**src/rtl/xf100_ifu_fetch_ctrl.sv**
```systemverilog
// rtl/xf100_ifu_fetch_ctrl.sv - xf100 IFU fetch sequencer: single-outstanding ITCM fetch with one-entry output buffer
// Owns the fetch PC, drops stale responses across redirects, and halts on a fetch bus error.
module xf100_ifu_fetch_ctrl #(
  parameter int                 PC_SIZE    = 32,
  parameter int                 INSTR_SIZE = 32,
  parameter logic [PC_SIZE-1:0] RESET_PC   = 32'h8000_0000
) (
  input  logic                  clk,
  input  logic                  rst_n,
  input  logic                  ifu_i_redirect,
  input  logic [PC_SIZE-1:0]    ifu_i_redirect_pc,
  output logic                  itcm_o_req,
  output logic [PC_SIZE-1:0]    itcm_o_addr,
  input  logic                  itcm_i_gnt,
  input  logic                  itcm_i_rsp_valid,
  input  logic [INSTR_SIZE-1:0] itcm_i_rsp_rdata,
  input  logic                  itcm_i_rsp_err,
  output logic                  ifu_o_valid,
  output logic [INSTR_SIZE-1:0] ifu_o_instr,
  output logic [PC_SIZE-1:0]    ifu_o_pc,
  output logic                  ifu_o_err,
  input  logic                  ifu_i_ready
);

  typedef enum logic [1:0] {
    S_REQ  = 2'd0,
    S_WAIT = 2'd1,
    S_HALT = 2'd2
  } state_e;

  localparam logic [PC_SIZE-1:0] PC_STEP    = PC_SIZE'(4);
  localparam logic [PC_SIZE-1:0] ALIGN_MASK = ~PC_SIZE'(3);

  state_e                state_q, state_d;
  logic [PC_SIZE-1:0]    pc_q, pc_d;
  logic [PC_SIZE-1:0]    req_pc_q, req_pc_d;
  logic                  drop_q, drop_d;
  logic                  buf_vld_q, buf_vld_d;
  logic [INSTR_SIZE-1:0] buf_instr_q, buf_instr_d;
  logic [PC_SIZE-1:0]    buf_pc_q, buf_pc_d;
  logic                  buf_err_q, buf_err_d;
  logic                  pop;

  // Only request when the buffer is guaranteed free by the time the response lands.
  assign itcm_o_req  = (state_q == S_REQ) && !ifu_i_redirect && (!buf_vld_q || ifu_i_ready);
  assign itcm_o_addr = pc_q;
  assign ifu_o_valid = buf_vld_q && !ifu_i_redirect;
  assign ifu_o_instr = buf_instr_q;
  assign ifu_o_pc    = buf_pc_q;
  assign ifu_o_err   = buf_err_q;
  assign pop         = ifu_o_valid && ifu_i_ready;

  always_comb begin
    state_d     = state_q;
    pc_d        = pc_q;
    req_pc_d    = req_pc_q;
    drop_d      = drop_q;
    buf_vld_d   = buf_vld_q && !pop;
    buf_instr_d = buf_instr_q;
    buf_pc_d    = buf_pc_q;
    buf_err_d   = buf_err_q;

    if (ifu_i_redirect) begin
      pc_d      = ifu_i_redirect_pc & ALIGN_MASK;
      buf_vld_d = 1'b0;
      if (state_q == S_WAIT && !itcm_i_rsp_valid) begin
        drop_d  = 1'b1;
        state_d = S_WAIT;
      end else begin
        drop_d  = 1'b0;
        state_d = S_REQ;
      end
    end else begin
      unique case (state_q)
        S_REQ: begin
          if (itcm_o_req && itcm_i_gnt) begin
            req_pc_d = pc_q;
            pc_d     = pc_q + PC_STEP;
            state_d  = S_WAIT;
          end
        end
        S_WAIT: begin
          if (itcm_i_rsp_valid) begin
            if (drop_q) begin
              drop_d  = 1'b0;
              state_d = S_REQ;
            end else begin
              buf_vld_d   = 1'b1;
              buf_instr_d = itcm_i_rsp_rdata;
              buf_pc_d    = req_pc_q;
              buf_err_d   = itcm_i_rsp_err;
              state_d     = itcm_i_rsp_err ? S_HALT : S_REQ;
            end
          end
        end
        default: state_d = S_HALT;
      endcase
    end
  end

  always_ff @(posedge clk or negedge rst_n) begin
    if (!rst_n) begin
      state_q     <= S_REQ;
      pc_q        <= RESET_PC;
      req_pc_q    <= '0;
      drop_q      <= 1'b0;
      buf_vld_q   <= 1'b0;
      buf_instr_q <= '0;
      buf_pc_q    <= '0;
      buf_err_q   <= 1'b0;
    end else begin
      state_q     <= state_d;
      pc_q        <= pc_d;
      req_pc_q    <= req_pc_d;
      drop_q      <= drop_d;
      buf_vld_q   <= buf_vld_d;
      buf_instr_q <= buf_instr_d;
      buf_pc_q    <= buf_pc_d;
      buf_err_q   <= buf_err_d;
    end
  end

endmodule

```
**config.mk**
```make
export PLATFORM = ihp-sg13g2
export DESIGN_NAME = xf100_ifu_fetch_ctrl
export DESIGN_NICKNAME = d
export VERILOG_FILES = /design/src/rtl/xf100_ifu_fetch_ctrl.sv
export SDC_FILE = /design/constraint.sdc
export NUM_CORES = 1
export LEC_CHECK = 0
export BUFFER_PORTS_ARGS = -buffer_cell sg13g2_buf_2
export CORE_ASPECT_RATIO = 1.25
export CORE_MARGIN = 20
export CORE_UTILIZATION = 48
export CTS_BUF_LIST = sg13g2_buf_8 sg13g2_buf_16
export DETAILED_ROUTE_END_ITERATION = 10
export GPL_ROUTABILITY_DRIVEN = 0
export HOLD_SLACK_MARGIN = 0.06
export PLACE_DENSITY_LB_ADDON = 0.15
export SLEW_MARGIN = 5
export SYNTH_ARGS = -nofsm -noshare
export SYNTH_HDL_FRONTEND = slang
export SYNTH_SLANG_ARGS = --single-unit
```
**constraint.sdc**
```tcl
create_clock -name clk -period 1.28 [get_ports clk]
set_input_delay 0.128 -clock clk [delete_from_list [all_inputs] [get_ports clk]]
set_output_delay 0.128 -clock clk [all_outputs]
set_load 0.01 [all_outputs]
```
==> summary.md, run 1 <==
| Metric | Value |
|---|---|
| Synth Flop Type | `dfrbpq_1` |
| Post-DR wirelength/cell | `28.1 um` |
| Die width | `170 um` |
| Final hold vios | `0` |
| Switching power | `2.98 mW` |
| Comb pwr share | `0.162` |
| Die area | `34500 um2` |
| Max cap viols | `0` |
| Clk Tree Root Cell | `buf_8` |
| Commonest cells in the netlist | `127 x dfrbpq_1, 88 x mux2_1, 52 x nand2_1` |
| Post-Place Setup Slack | `-0.0185 ns` |
| Synth top area share | `0.612` |
| RSZ-0062 raised after global routing | `yes` |
| Chip Height | `203 um` |
| Clock buffer depth | `3` |
| Mux share of post-synthesis cell area | `0.157` |
| Clock power share | `0.338` |
| Count of final setup violators | `0` |
| Largest stage delay, worst path | `0.36 ns` |
| Initial DRC Count | `148` |
| Nets | `898` |
| Via-to-Cell Ratio | `5.60` |
| First-pass GRT wire length | `35700 um` |
| Critical path class | `input port to flop` |
| Status | `complete, but fails checks` |
| Worst skew pair latency | `0.36 ns` |
| Number of port buffers | `163` |
| Sink Count | `127` |
| Layout cell share with drive strength beyond 1 | `0.299` |
| Max-fanout violation count | `1` |
| Most numerous cell in the Yosys netlist | `dfrbpq_1` |
| Simple-gate share of the synthesized area | `0.123` |
| Final Worst Setup Slack | `0.00792 ns` |
| Sequential area share after synthesis | `0.612` |
| Synth Register Bits | `127` |
| Crit path cell chain | `dlygate4sd3_1 > buf_2 > nand2b_1 > and4_2 > nor2_1 > buf_4 > nor3_1 > o21ai_1` |
| Top cell type by total area after synthesis | `dfrbpq_1` |
| Gr ovfl total | `0` |
| Highest routed layer | `Metal4` |
| Tcrit/Tclk final | `0.994` |
| Crit start category | `input port` |
| Largest net degree at the start of global routing | `17` |
| Fmax | `0.786 GHz` |
| Initial antenna violation count | `0` |
| Synth unique cells | `31` |
| P_leak | `506 nW` |
| Worst setup EP type | `flop` |
| Gr usage total | `0.0914` |
| CTS tree | `done` |
| Syn Std Cell Area | `10200 um2` |
| Largest family of logic cells by synthesized area | `multiplexers` |
| Failing checks | `max-fanout violations` |
| Area growth from synthesis to final layout | `46.7%` |
| Cell Int Power | `12.2 mW` |
| H-tree lvl count | `5` |
| Average size of a mapped cell | `21.3 um2` |
| Vias in the first global route | `5069` |
| Fin crit period | `1.27 ns` |
| Flop pwr share | `0.500` |
| Clk_skew | `0.00698 ns` |
| Total CTS buffers | `49` |
| Worst slew pin tran | `0.296 ns` |
| Worst-path clk slew | `0.02 ns` |
| Crit-path max FO | `7` |
| # rows | `42` |
| Core box area | `20600 um2` |
| Tap Count | `0` |
| Compound-gate portion of the synthesized area | `0.0601` |
| Post-Syn Instances | `477` |
| Initial Util | `0.494` |
| IO Count | `170` |
| Slowest-stage cell, CP | `dlygate4sd3_1` |
| DRT antenna net count | `0` |
| Metal2 Wirelength | `12300 um` |
| Detail Route Metal4 WL | `241 um` |
| Synth Warn # | `1` |
| WP data required | `1.51 ns` |
| XOR/XNOR Fraction of Synth Area | `0.00428` |
| Worst Hold Class | `input port to flop` |
| # placed instances | `699` |
| Metal3 routed WL | `10700 um` |
| ANT cells | `0` |
| Crit path DAT | `1.50 ns` |
| Final std cells w/o fill | `826` |
| Pwr/cell area | `1020 nW/um2` |
| Layout filler cell count | `833` |
| DRC | `0` |
| Dpl hpwl | `17000 um` |
| Switching Share | `0.196` |
| Worst relative slew slack | `0.882` |
| Vias post-DR | `4627` |
| Final WL | `23200 um` |
| Worst VDD drop | `14000 uV` |
| Pre-antenna DRT Iters | `4` |
| Max-slew violations | `0` |
| Top cells by area, synth | `dfrbpq_1 61%, mux2_1 16%, nand2_1 3.7%` |
[cells by family after synthesis]
logic type	after synthesis
flops	127
compound gates	62
simple gates	140
buf+inv	56
mux	88
xor+xnor	3
other cells	1
[sequential cells by signal (all words and copies together), names as in the netlist]
| name | cells |
|---|---|
| buf_vld_q | 1 |
| drop_q | 1 |
| ifu_o_err | 1 |
| ifu_o_instr | 32 |
| ifu_o_pc | 30 |
| itcm_o_addr | 30 |
| req_pc_q | 30 |
| state_q | 2 |
[through the flow]
step / cell area [um2] / hold slack [ns] / total power [mW] / TNS, ns / util
2_1_floorplan: 10200 / 0.207 / 8.67 / 0 / -
3_3_place_gp: 12200 / 0.273 / 9.92 / 0 / 0.594
3_5_place_dp: 12200 / 0.279 / 10.0 / -0.0352 / 0.594
4_1_cts: 14800 / 0.0726 / 15.3 / 0 / 0.720
5_1_grt: 14900 / 0.0945 / 15.8 / -0.456 / 0.725
6_report: 14900 / 0.0968 / 15.2 / 0 / 0.725
[path summary, 6_finish.rpt]
check	startpoint	to	slack, ns	cells after the start
setup / recovery	ifu_i_ready	itcm_o_addr[9]$_DFFE_PN0P_	0.008	8
hold / removal	ifu_i_redirect	itcm_o_addr[15]$_DFFE_PN0P_	0.1	4
setup reg to reg	buf_vld_q$_DFF_PN0_	itcm_o_addr[9]$_DFFE_PN0P_	0.05	6
hold reg to reg	req_pc_q[10]$_DFFE_PN0P_	req_pc_q[10]$_DFFE_PN0P_	0.28	2
max in group asynchronous	rst_n	ifu_o_instr[0]$_DFFE_PN0P_	0.38	4
min in group asynchronous	rst_n	ifu_o_pc[20]$_DFFE_PN0P_	0.39	2
[metal layers]
| metal | vias to the layer above | global-route usage |
|---|---|---|
| Metal1 | 2473 | - |
| Metal2 | 2123 | 0.229 |
| Metal3 | 31 | 0.144 |
| Metal4 | 0 | 0.00104 |
| Metal5 | - | 0 |
[what timing repair did]
action                                  4_1_cts  5_1_grt
cloned                                        0        0
pin swaps                                     3       10
hold buffers                                 65        0
gates resized for setup                       0        9
endpoints found under the hold margin        67        0
endpoints found under the setup margin        8       34
setup buffers                                 4        8
[power groups by stage]
stage / logic, mW / clock network, mW / registers (mW)
final: 2.47 / 5.14 / 7.62
after global routing: 2.70 / 5.38 / 7.72
after CTS: 2.49 / 5.18 / 7.63
after detailed placement: 2.35 / 0 / 7.65
after global placement: 2.33 / 0 / 7.59
after floorplan: 0.899 / 0 / 7.77
[cell usage in the layout, fill, tap and decap left out, types with 4 or more instances in the layout]
cell | netlist | layout
nand2_1 | 52 | 52
and2_1 | 4 | 4
buf_2 | 13 | 178
nand4_1 | 13 | 13
nor2_1 | 13 | 13
nor2b_1 | 4 | 4
o21ai_1 | 38 | 38
nor3_1 | 9 | 8
inv_1 | 21 | 22
dlygate4sd3_1 | 0 | 65
nand3_1 | 12 | 12
buf_8 | 1 | 44
a21oi_1 | 7 | 7
nand2b_1 | 16 | 16
dfrbpq_1 | 127 | 126
buf_1 | 18 | 73
and4_1 | 5 | 4
nand3b_1 | 4 | 4
a22oi_1 | 10 | 10
buf_4 | 3 | 4
tielo | 1 | 4
mux2_1 | 88 | 88
buf_16 | 0 | 16
a21o_1 | 4 | 4
[final cells by class]
type	count	area (um2)	share of cell area
Timing Repair Buffer	331	3520	0.236
Multi-Input combinational cell	293	3510	0.236
Clock buffer	49	1500	0.101
Tie cell	4	29.0	0.00195
Sequential cell	127	6220	0.417
Clock inverter	1	5.44	0.000365
Inverter	21	114	0.00766
[critical path, delay by kind of cell]
kind	cells	cell delay, ns
buffers and inverters	3	0.64
AND/OR/NAND/NOR	4	0.61
AO/OA/AOI/OAI	1	0.11
Note: power is estimated with default switching activity, not from simulation.
==> run 2: changes to the inputs <==
clock period = 1.1 ns   (was 1.28 ns; I/O delays follow)
==> run 2 against run 1 <==
  * The flow finishes with violations (max-fanout violations, negative setup slack)
  * Combinational power increased by 26%
  * First-iteration DRC count increased by 53%
  * Clock skew decreased by 0.0017 ns
  * Sequential cell count unchanged
  * Register-to-register slack got worse by 0.23 ns
  * Power increased by 18%
  * Non-clock buffer count increased by 41
  * Count of clock-buffer cells in the layout unchanged
  * Routed wire length increased by 7.8%
  * Sequential share of layout area decreased by 2.1 points
  * Clock power increased by 17%
  * Critical path depth decreased by 1
  * Critical endpoint is now itcm_o_addr[21]$_DFFE_PN0P_
==> summary.md, run 2 (synthesis results as in run 1) <==
| Metric | Value |
|---|---|
| Status | `complete, but fails checks` |
| Failing checks | `max-fanout violations, negative setup slack` |
| Number of port buffers | `163` |
| DRT antenna net count | `0` |
| Clock buffer depth | `3` |
| Pwr/cell area | `1140 nW/um2` |
| Initial antenna violation count | `0` |
| CP endpoint | `itcm_o_addr[21]$_DFFE_PN0P_` |
| Final hold vios | `0` |
| Nets | `939` |
| H-tree lvl count | `5` |
| Most Crowded Layer GR | `Metal2` |
| Crit start category | `flop` |
| WP data required | `1.34 ns` |
| Worst slew pin tran | `0.239 ns` |
| Metal3 GRT Util | `0.143` |
| Fmax | `0.780 GHz` |
| Initial Util | `0.494` |
| Multi-input combinational cell area | `3610 um2` |
| Initial DRC Count | `227` |
| Worst skew pair latency | `0.36 ns` |
| R2R setup slack | `-0.18 ns` |
| Tap Count | `0` |
| Fin crit period | `1.28 ns` |
| Chip Height | `203 um` |
| Crit path DAT | `1.53 ns` |
| Final Worst Setup Slack | `-0.182 ns` |
| Gr ovfl total | `0` |
| Max FFs per register | `32` |
| CTS tree | `done` |
| Setup crit start | `itcm_o_addr[12]$_DFFE_PN0P_` |
| Count of final setup violators | `18` |
| Sink Count | `127` |
| IO Count | `170` |
| Worst-path clk slew | `0.03 ns` |
| Largest net degree at the start of global routing | `17` |
| Area growth from synthesis to final layout | `55.0%` |
| Final WL | `25100 um` |
| Critical path class | `flop to flop` |
| Tcrit/Tclk final | `1.17` |
| DRC | `0` |
| Worst VDD drop | `24600 uV` |
| Clk Tree Root Cell | `buf_8` |
| Final std cells w/o fill | `872` |
| Total CTS buffers | `49` |
| Vias post-DR | `4980` |
| Via-to-Cell Ratio | `5.71` |
| P_leak | `476 nW` |
| Pre-antenna DRT Iters | `4` |
| Post-DR wirelength/cell | `28.8 um` |
| Worst Hold Class | `input port to flop` |
| Max-slew violations | `0` |
| Die area | `34500 um2` |
| Worst setup EP type | `flop` |
| Setup total negative slack | `-2.12 ns` |
| Most frequent cells in the layout | `193 x buf_2, 114 x dfrbpq_1, 88 x mux2_1` |
| Commonest non-fill, non-tap cell in the layout | `buf_2` |
| Reg2reg end | `itcm_o_addr[21]$_DFFE_PN0P_` |
| # rows | `42` |
| # placed instances | `718` |
| Die width | `170 um` |
| Core box area | `20600 um2` |
| First-pass GRT wire length | `37400 um` |
| Gr usage total | `0.0959` |
| ANT cells | `0` |
| Storage cell area | `6250 um2` |
| Layout cell share with drive strength beyond 1 | `0.356` |
| Final Util | `0.766` |
| Layout filler cell count | `775` |
| Max-fanout violation count | `1` |
| Worst relative slew slack | `0.905` |
| Max cap viols | `0` |
| Grt Metal4 use | `0.00156` |
| Dpl hpwl | `17400 um` |
| Vias in the first global route | `5222` |
| Crit-path max FO | `7` |
| Metal2 Track Usage GR | `0.251` |
| Reg-to-Reg Start | `itcm_o_addr[12]$_DFFE_PN0P_` |
| FF-to-FF path depth | `7` |
| RSZ-0062 raised after global routing | `yes` |
| Clk_skew | `0.00523 ns` |
## run 2: how the worst min path moves through the flow
| stage | from | end | slack, ns | cells past startpoint |
|---|---|---|---|---|
| 4_1_cts | ifu_i_redirect | buf_vld_q$_DFF_PN0_ | 0.08 | 4 |
| 6_report | ifu_i_redirect | buf_vld_q$_DFF_PN0_ | 0.1 | 4 |
| 3_3_place_gp | req_pc_q[4]$_DFFE_PN0P_ | req_pc_q[4]$_DFFE_PN0P_ | 0.27 | 2 |
| 3_5_place_dp | req_pc_q[22]$_DFFE_PN0P_ | req_pc_q[22]$_DFFE_PN0P_ | 0.28 | 2 |
| 2_1_floorplan | itcm_i_rsp_valid | drop_q$_DFFE_PN0P_ | 0.19 | 1 |
| 5_1_grt | ifu_i_redirect | buf_vld_q$_DFF_PN0_ | 0.1 | 4 |
## run 2: layout make-up
cell class | instances | area share
Clock buffer | 49 | 0.0955
Clock inverter | 6 | 0.00207
Inverter | 21 | 0.00725
Multi-Input combinational cell | 293 | 0.229
Sequential cell | 127 | 0.396
Tie cell | 4 | 0.00184
Timing Repair Buffer | 372 | 0.268
## run 2: power breakdown
part,internal [mW],total [mW],switching [mW]
logic,1.76,3.10,1.34
registers,8.33,8.87,0.532
clock network,4.32,6.01,1.69
## run 2: critical path, cell delays in order (launching register included)
cell	delay (ns)
dfrbpq_2	0.18
nand4_1	0.16
nor4_2	0.18
buf_8	0.13
buf_1	0.08
and2_2	0.11
and4_1	0.15
mux2_1	0.17
## run 2: stage by stage
step	power, mW	hold WS, ns	instance area [um2]	worst slack, ns
after CTS	17.9	0.0798	15200	-0.200
final	18.0	0.0978	15800	-0.182
after detailed placement	11.7	0.277	12400	-0.137
after global routing	18.6	0.0957	15800	-0.284
after floorplan	10.1	0.189	10200	-0.0591
after global placement	11.6	0.272	12400	-0.0887
## run 2: layer usage
metal | up-vias | share of wire | wire [um]
Metal5 | - | 0 | 0
Metal4 | 0 | 0.031 | 777
Metal3 | 114 | 0.42 | 10400
Metal2 | 2308 | 0.55 | 13900
Metal1 | 2558 | - | -
## run 2: repair_timing
action,in CTS,in global routing
setup buffers,11,25
gates resized for setup,21,51
hold endpoints to repair,67,0
endpoints found under the setup margin,99,88
pin swaps,11,27
hold buffers,65,0
==> run 3: changes to the inputs <==
CORE_UTILIZATION = 45   (was 48)
PLACE_DENSITY = 0.74   (was not set)
PLACE_DENSITY_LB_ADDON = not set   (was 0.15)
==> run 3 against run 2 <==
  * The run still ends with max-fanout violations, negative setup slack unresolved
  * Via count is 1.4% higher
  * Utilization decreased by 4.5 points
  * Highest routed layer is now Metal5
  * Power rose by 0.95%
  * Cell area decreased by 0.39%
  * Clock skew up 0.0070 ns
==> summary.md, run 3 (synthesis results as in run 1) <==
| Metric | Value |
|---|---|
| Max cap viols | `0` |
| Die width | `174 um` |
| Final std cells w/o fill | `865` |
| DRT antenna net count | `0` |
| Metal3 GRT Util | `0.134` |
| Area growth from synthesis to final layout | `54.4%` |
| Initial Util | `0.467` |
| H-tree lvl count | `5` |
| Detail Route Metal4 WL | `877 um` |
| Max-slew violations | `0` |
| Vias in the first global route | `5204` |
| Crit path buffers/inverters | `2` |
| R2R setup slack | `-0.10 ns` |
| IO Count | `170` |
| Metal3 routed WL | `10500 um` |
| Worst-path clk slew | `0.03 ns` |
| Tcrit/Tclk final | `1.09` |
| Commonest non-fill, non-tap cell in the layout | `buf_2` |
| Worst slew pin tran | `0.243 ns` |
| Failing checks | `max-fanout violations, negative setup slack` |
| Fmax | `0.833 GHz` |
| Largest net degree at the start of global routing | `17` |
| Most Crowded Layer GR | `Metal2` |
| Core box area | `21800 um2` |
| Largest stage delay, worst path | `0.18 ns` |
| Metal2 Track Usage GR | `0.255` |
| FF-to-FF path depth | `7` |
| Final instance area | `15700 um2` |
| Post-DR wirelength/cell | `29.9 um` |
| RSZ-0062 raised after global routing | `yes` |
| Final Worst Setup Slack | `-0.101 ns` |
| WP depth | `7` |
| Hold slack | `0.100 ns` |
| Clock buffer depth | `3` |
| Max FFs per register | `32` |
| CP endpoint | `itcm_o_addr[25]$_DFFE_PN0P_` |
| Gr ovfl total | `0` |
| Vias post-DR | `5051` |
| Reg-to-Reg Start | `itcm_o_addr[11]$_DFFE_PN0P_` |
| Crit-path max FO | `7` |
| Slowest-stage cell, CP | `dfrbpq_2` |
| Initial DRC Count | `313` |
| Placed inst area | `12500 um2` |
| Worst setup EP type | `flop` |
| Crit start category | `flop` |
| Status | `complete, but fails checks` |
| Tap Count | `0` |
| Pwr/cell area | `1160 nW/um2` |
| Chip Height | `208 um` |
| Top delay family on crit path | `simple AND/OR/NAND/NOR gates` |
| Setup total negative slack | `-1.30 ns` |
| Most frequent cells in the layout | `183 x buf_2, 114 x dfrbpq_1, 88 x mux2_1, 88 x buf_1, 65 x dlygate4sd3_1` |
| Die area | `36300 um2` |
| Final hold vios | `0` |
| CTS tree | `done` |
| Layout cell share with drive strength beyond 1 | `0.340` |
| Clk_skew | `0.0122 ns` |
| Crit path cell chain | `nand4_1 > nor4_2 > buf_8 > and4_1 > buf_2 > o21ai_1 > a21o_1` |
| Fin crit period | `1.20 ns` |
| First-pass GRT wire length | `38100 um` |
| Worst Hold Class | `input port to flop` |
| Max-fanout violation count | `1` |
| Grt Metal4 use | `0.00229` |
| Clk Tree Root Cell | `buf_8` |
| Via-to-Cell Ratio | `5.84` |
| Sink Count | `127` |
| DRC | `0` |
| Worst VDD drop | `10400 uV` |
| Nets | `931` |
| Total CTS buffers | `49` |
| Worst relative slew slack | `0.903` |
| P_leak | `558 nW` |
| Gr usage total | `0.0937` |
| Reg2reg end | `itcm_o_addr[25]$_DFFE_PN0P_` |
| Count of final setup violators | `24` |
| WP data required | `1.34 ns` |
| Final WL | `25800 um` |
| Setup crit start | `itcm_o_addr[11]$_DFFE_PN0P_` |
| Crit path DAT | `1.44 ns` |
| Dpl hpwl | `17600 um` |
| Critical path class | `flop to flop` |
| Post-Place Setup Slack | `-0.125 ns` |
| # placed instances | `726` |
| Worst skew pair latency | `0.37 ns` |
| # rows | `43` |
| ANT cells | `0` |
| Pre-antenna DRT Iters | `4` |
| Initial antenna violation count | `0` |
| Number of port buffers | `163` |
| Metal2 Wirelength | `14400 um` |
-- run 3: worst min-delay path, cell delays in order --
cell and delay [ns]:
buf_2 0.08, buf_1 0.13, nand2_1 0.06, nand2_1 0.04
-- run 3: final cells by class --
class                           instances  area [um2]
Inverter                               21         114
Clock buffer                           49        1500
Timing Repair Buffer                  364        4160
Sequential cell                       127        6250
Fill cell                             849        6070
Clock inverter                          7        38.1
Tie cell                                4        29.0
Multi-Input combinational cell        293        3600
-- run 3: where the power goes --
part           switching (mW)  internal [mW]
registers               0.570           8.33
logic                    1.37           1.75
clock network            1.81           4.32
-- run 3: what timing repair did --
action,in CTS,in global routing
endpoints found under the setup margin,89,82
endpoints found under the hold margin,67,0
hold buffers,65,0
pin swaps,9,19
gates resized for setup,8,51
setup buffers,6,12
-- run 3: layer usage --
layer	part of all wire	vias up
Metal1	-	2537
Metal2	0.56	2364
Metal3	0.41	148
Metal4	0.034	2
Metal5	0.00027	-
-- run 3: worst min path at each step --
stage	cells after the start	end	from	slack [ns]
after global placement	2	req_pc_q[28]$_DFFE_PN0P_	req_pc_q[28]$_DFFE_PN0P_	0.27
after global routing	4	itcm_o_addr[16]$_DFFE_PN0P_	ifu_i_redirect	0.11
after detailed placement	2	state_q[0]$_DFFE_PN0P_	itcm_i_rsp_valid	0.28
final	4	itcm_o_addr[16]$_DFFE_PN0P_	ifu_i_redirect	0.10
after floorplan	1	drop_q$_DFFE_PN0P_	itcm_i_rsp_valid	0.19
after CTS	4	itcm_o_addr[16]$_DFFE_PN0P_	ifu_i_redirect	0.08
-- run 3: metrics by stage --
stage	power [mW]	util
2_1_floorplan	10.1	-
3_3_place_gp	11.6	0.572
3_5_place_dp	11.7	0.572
4_1_cts	18.0	0.696
5_1_grt	18.8	0.721
6_report	18.1	0.721
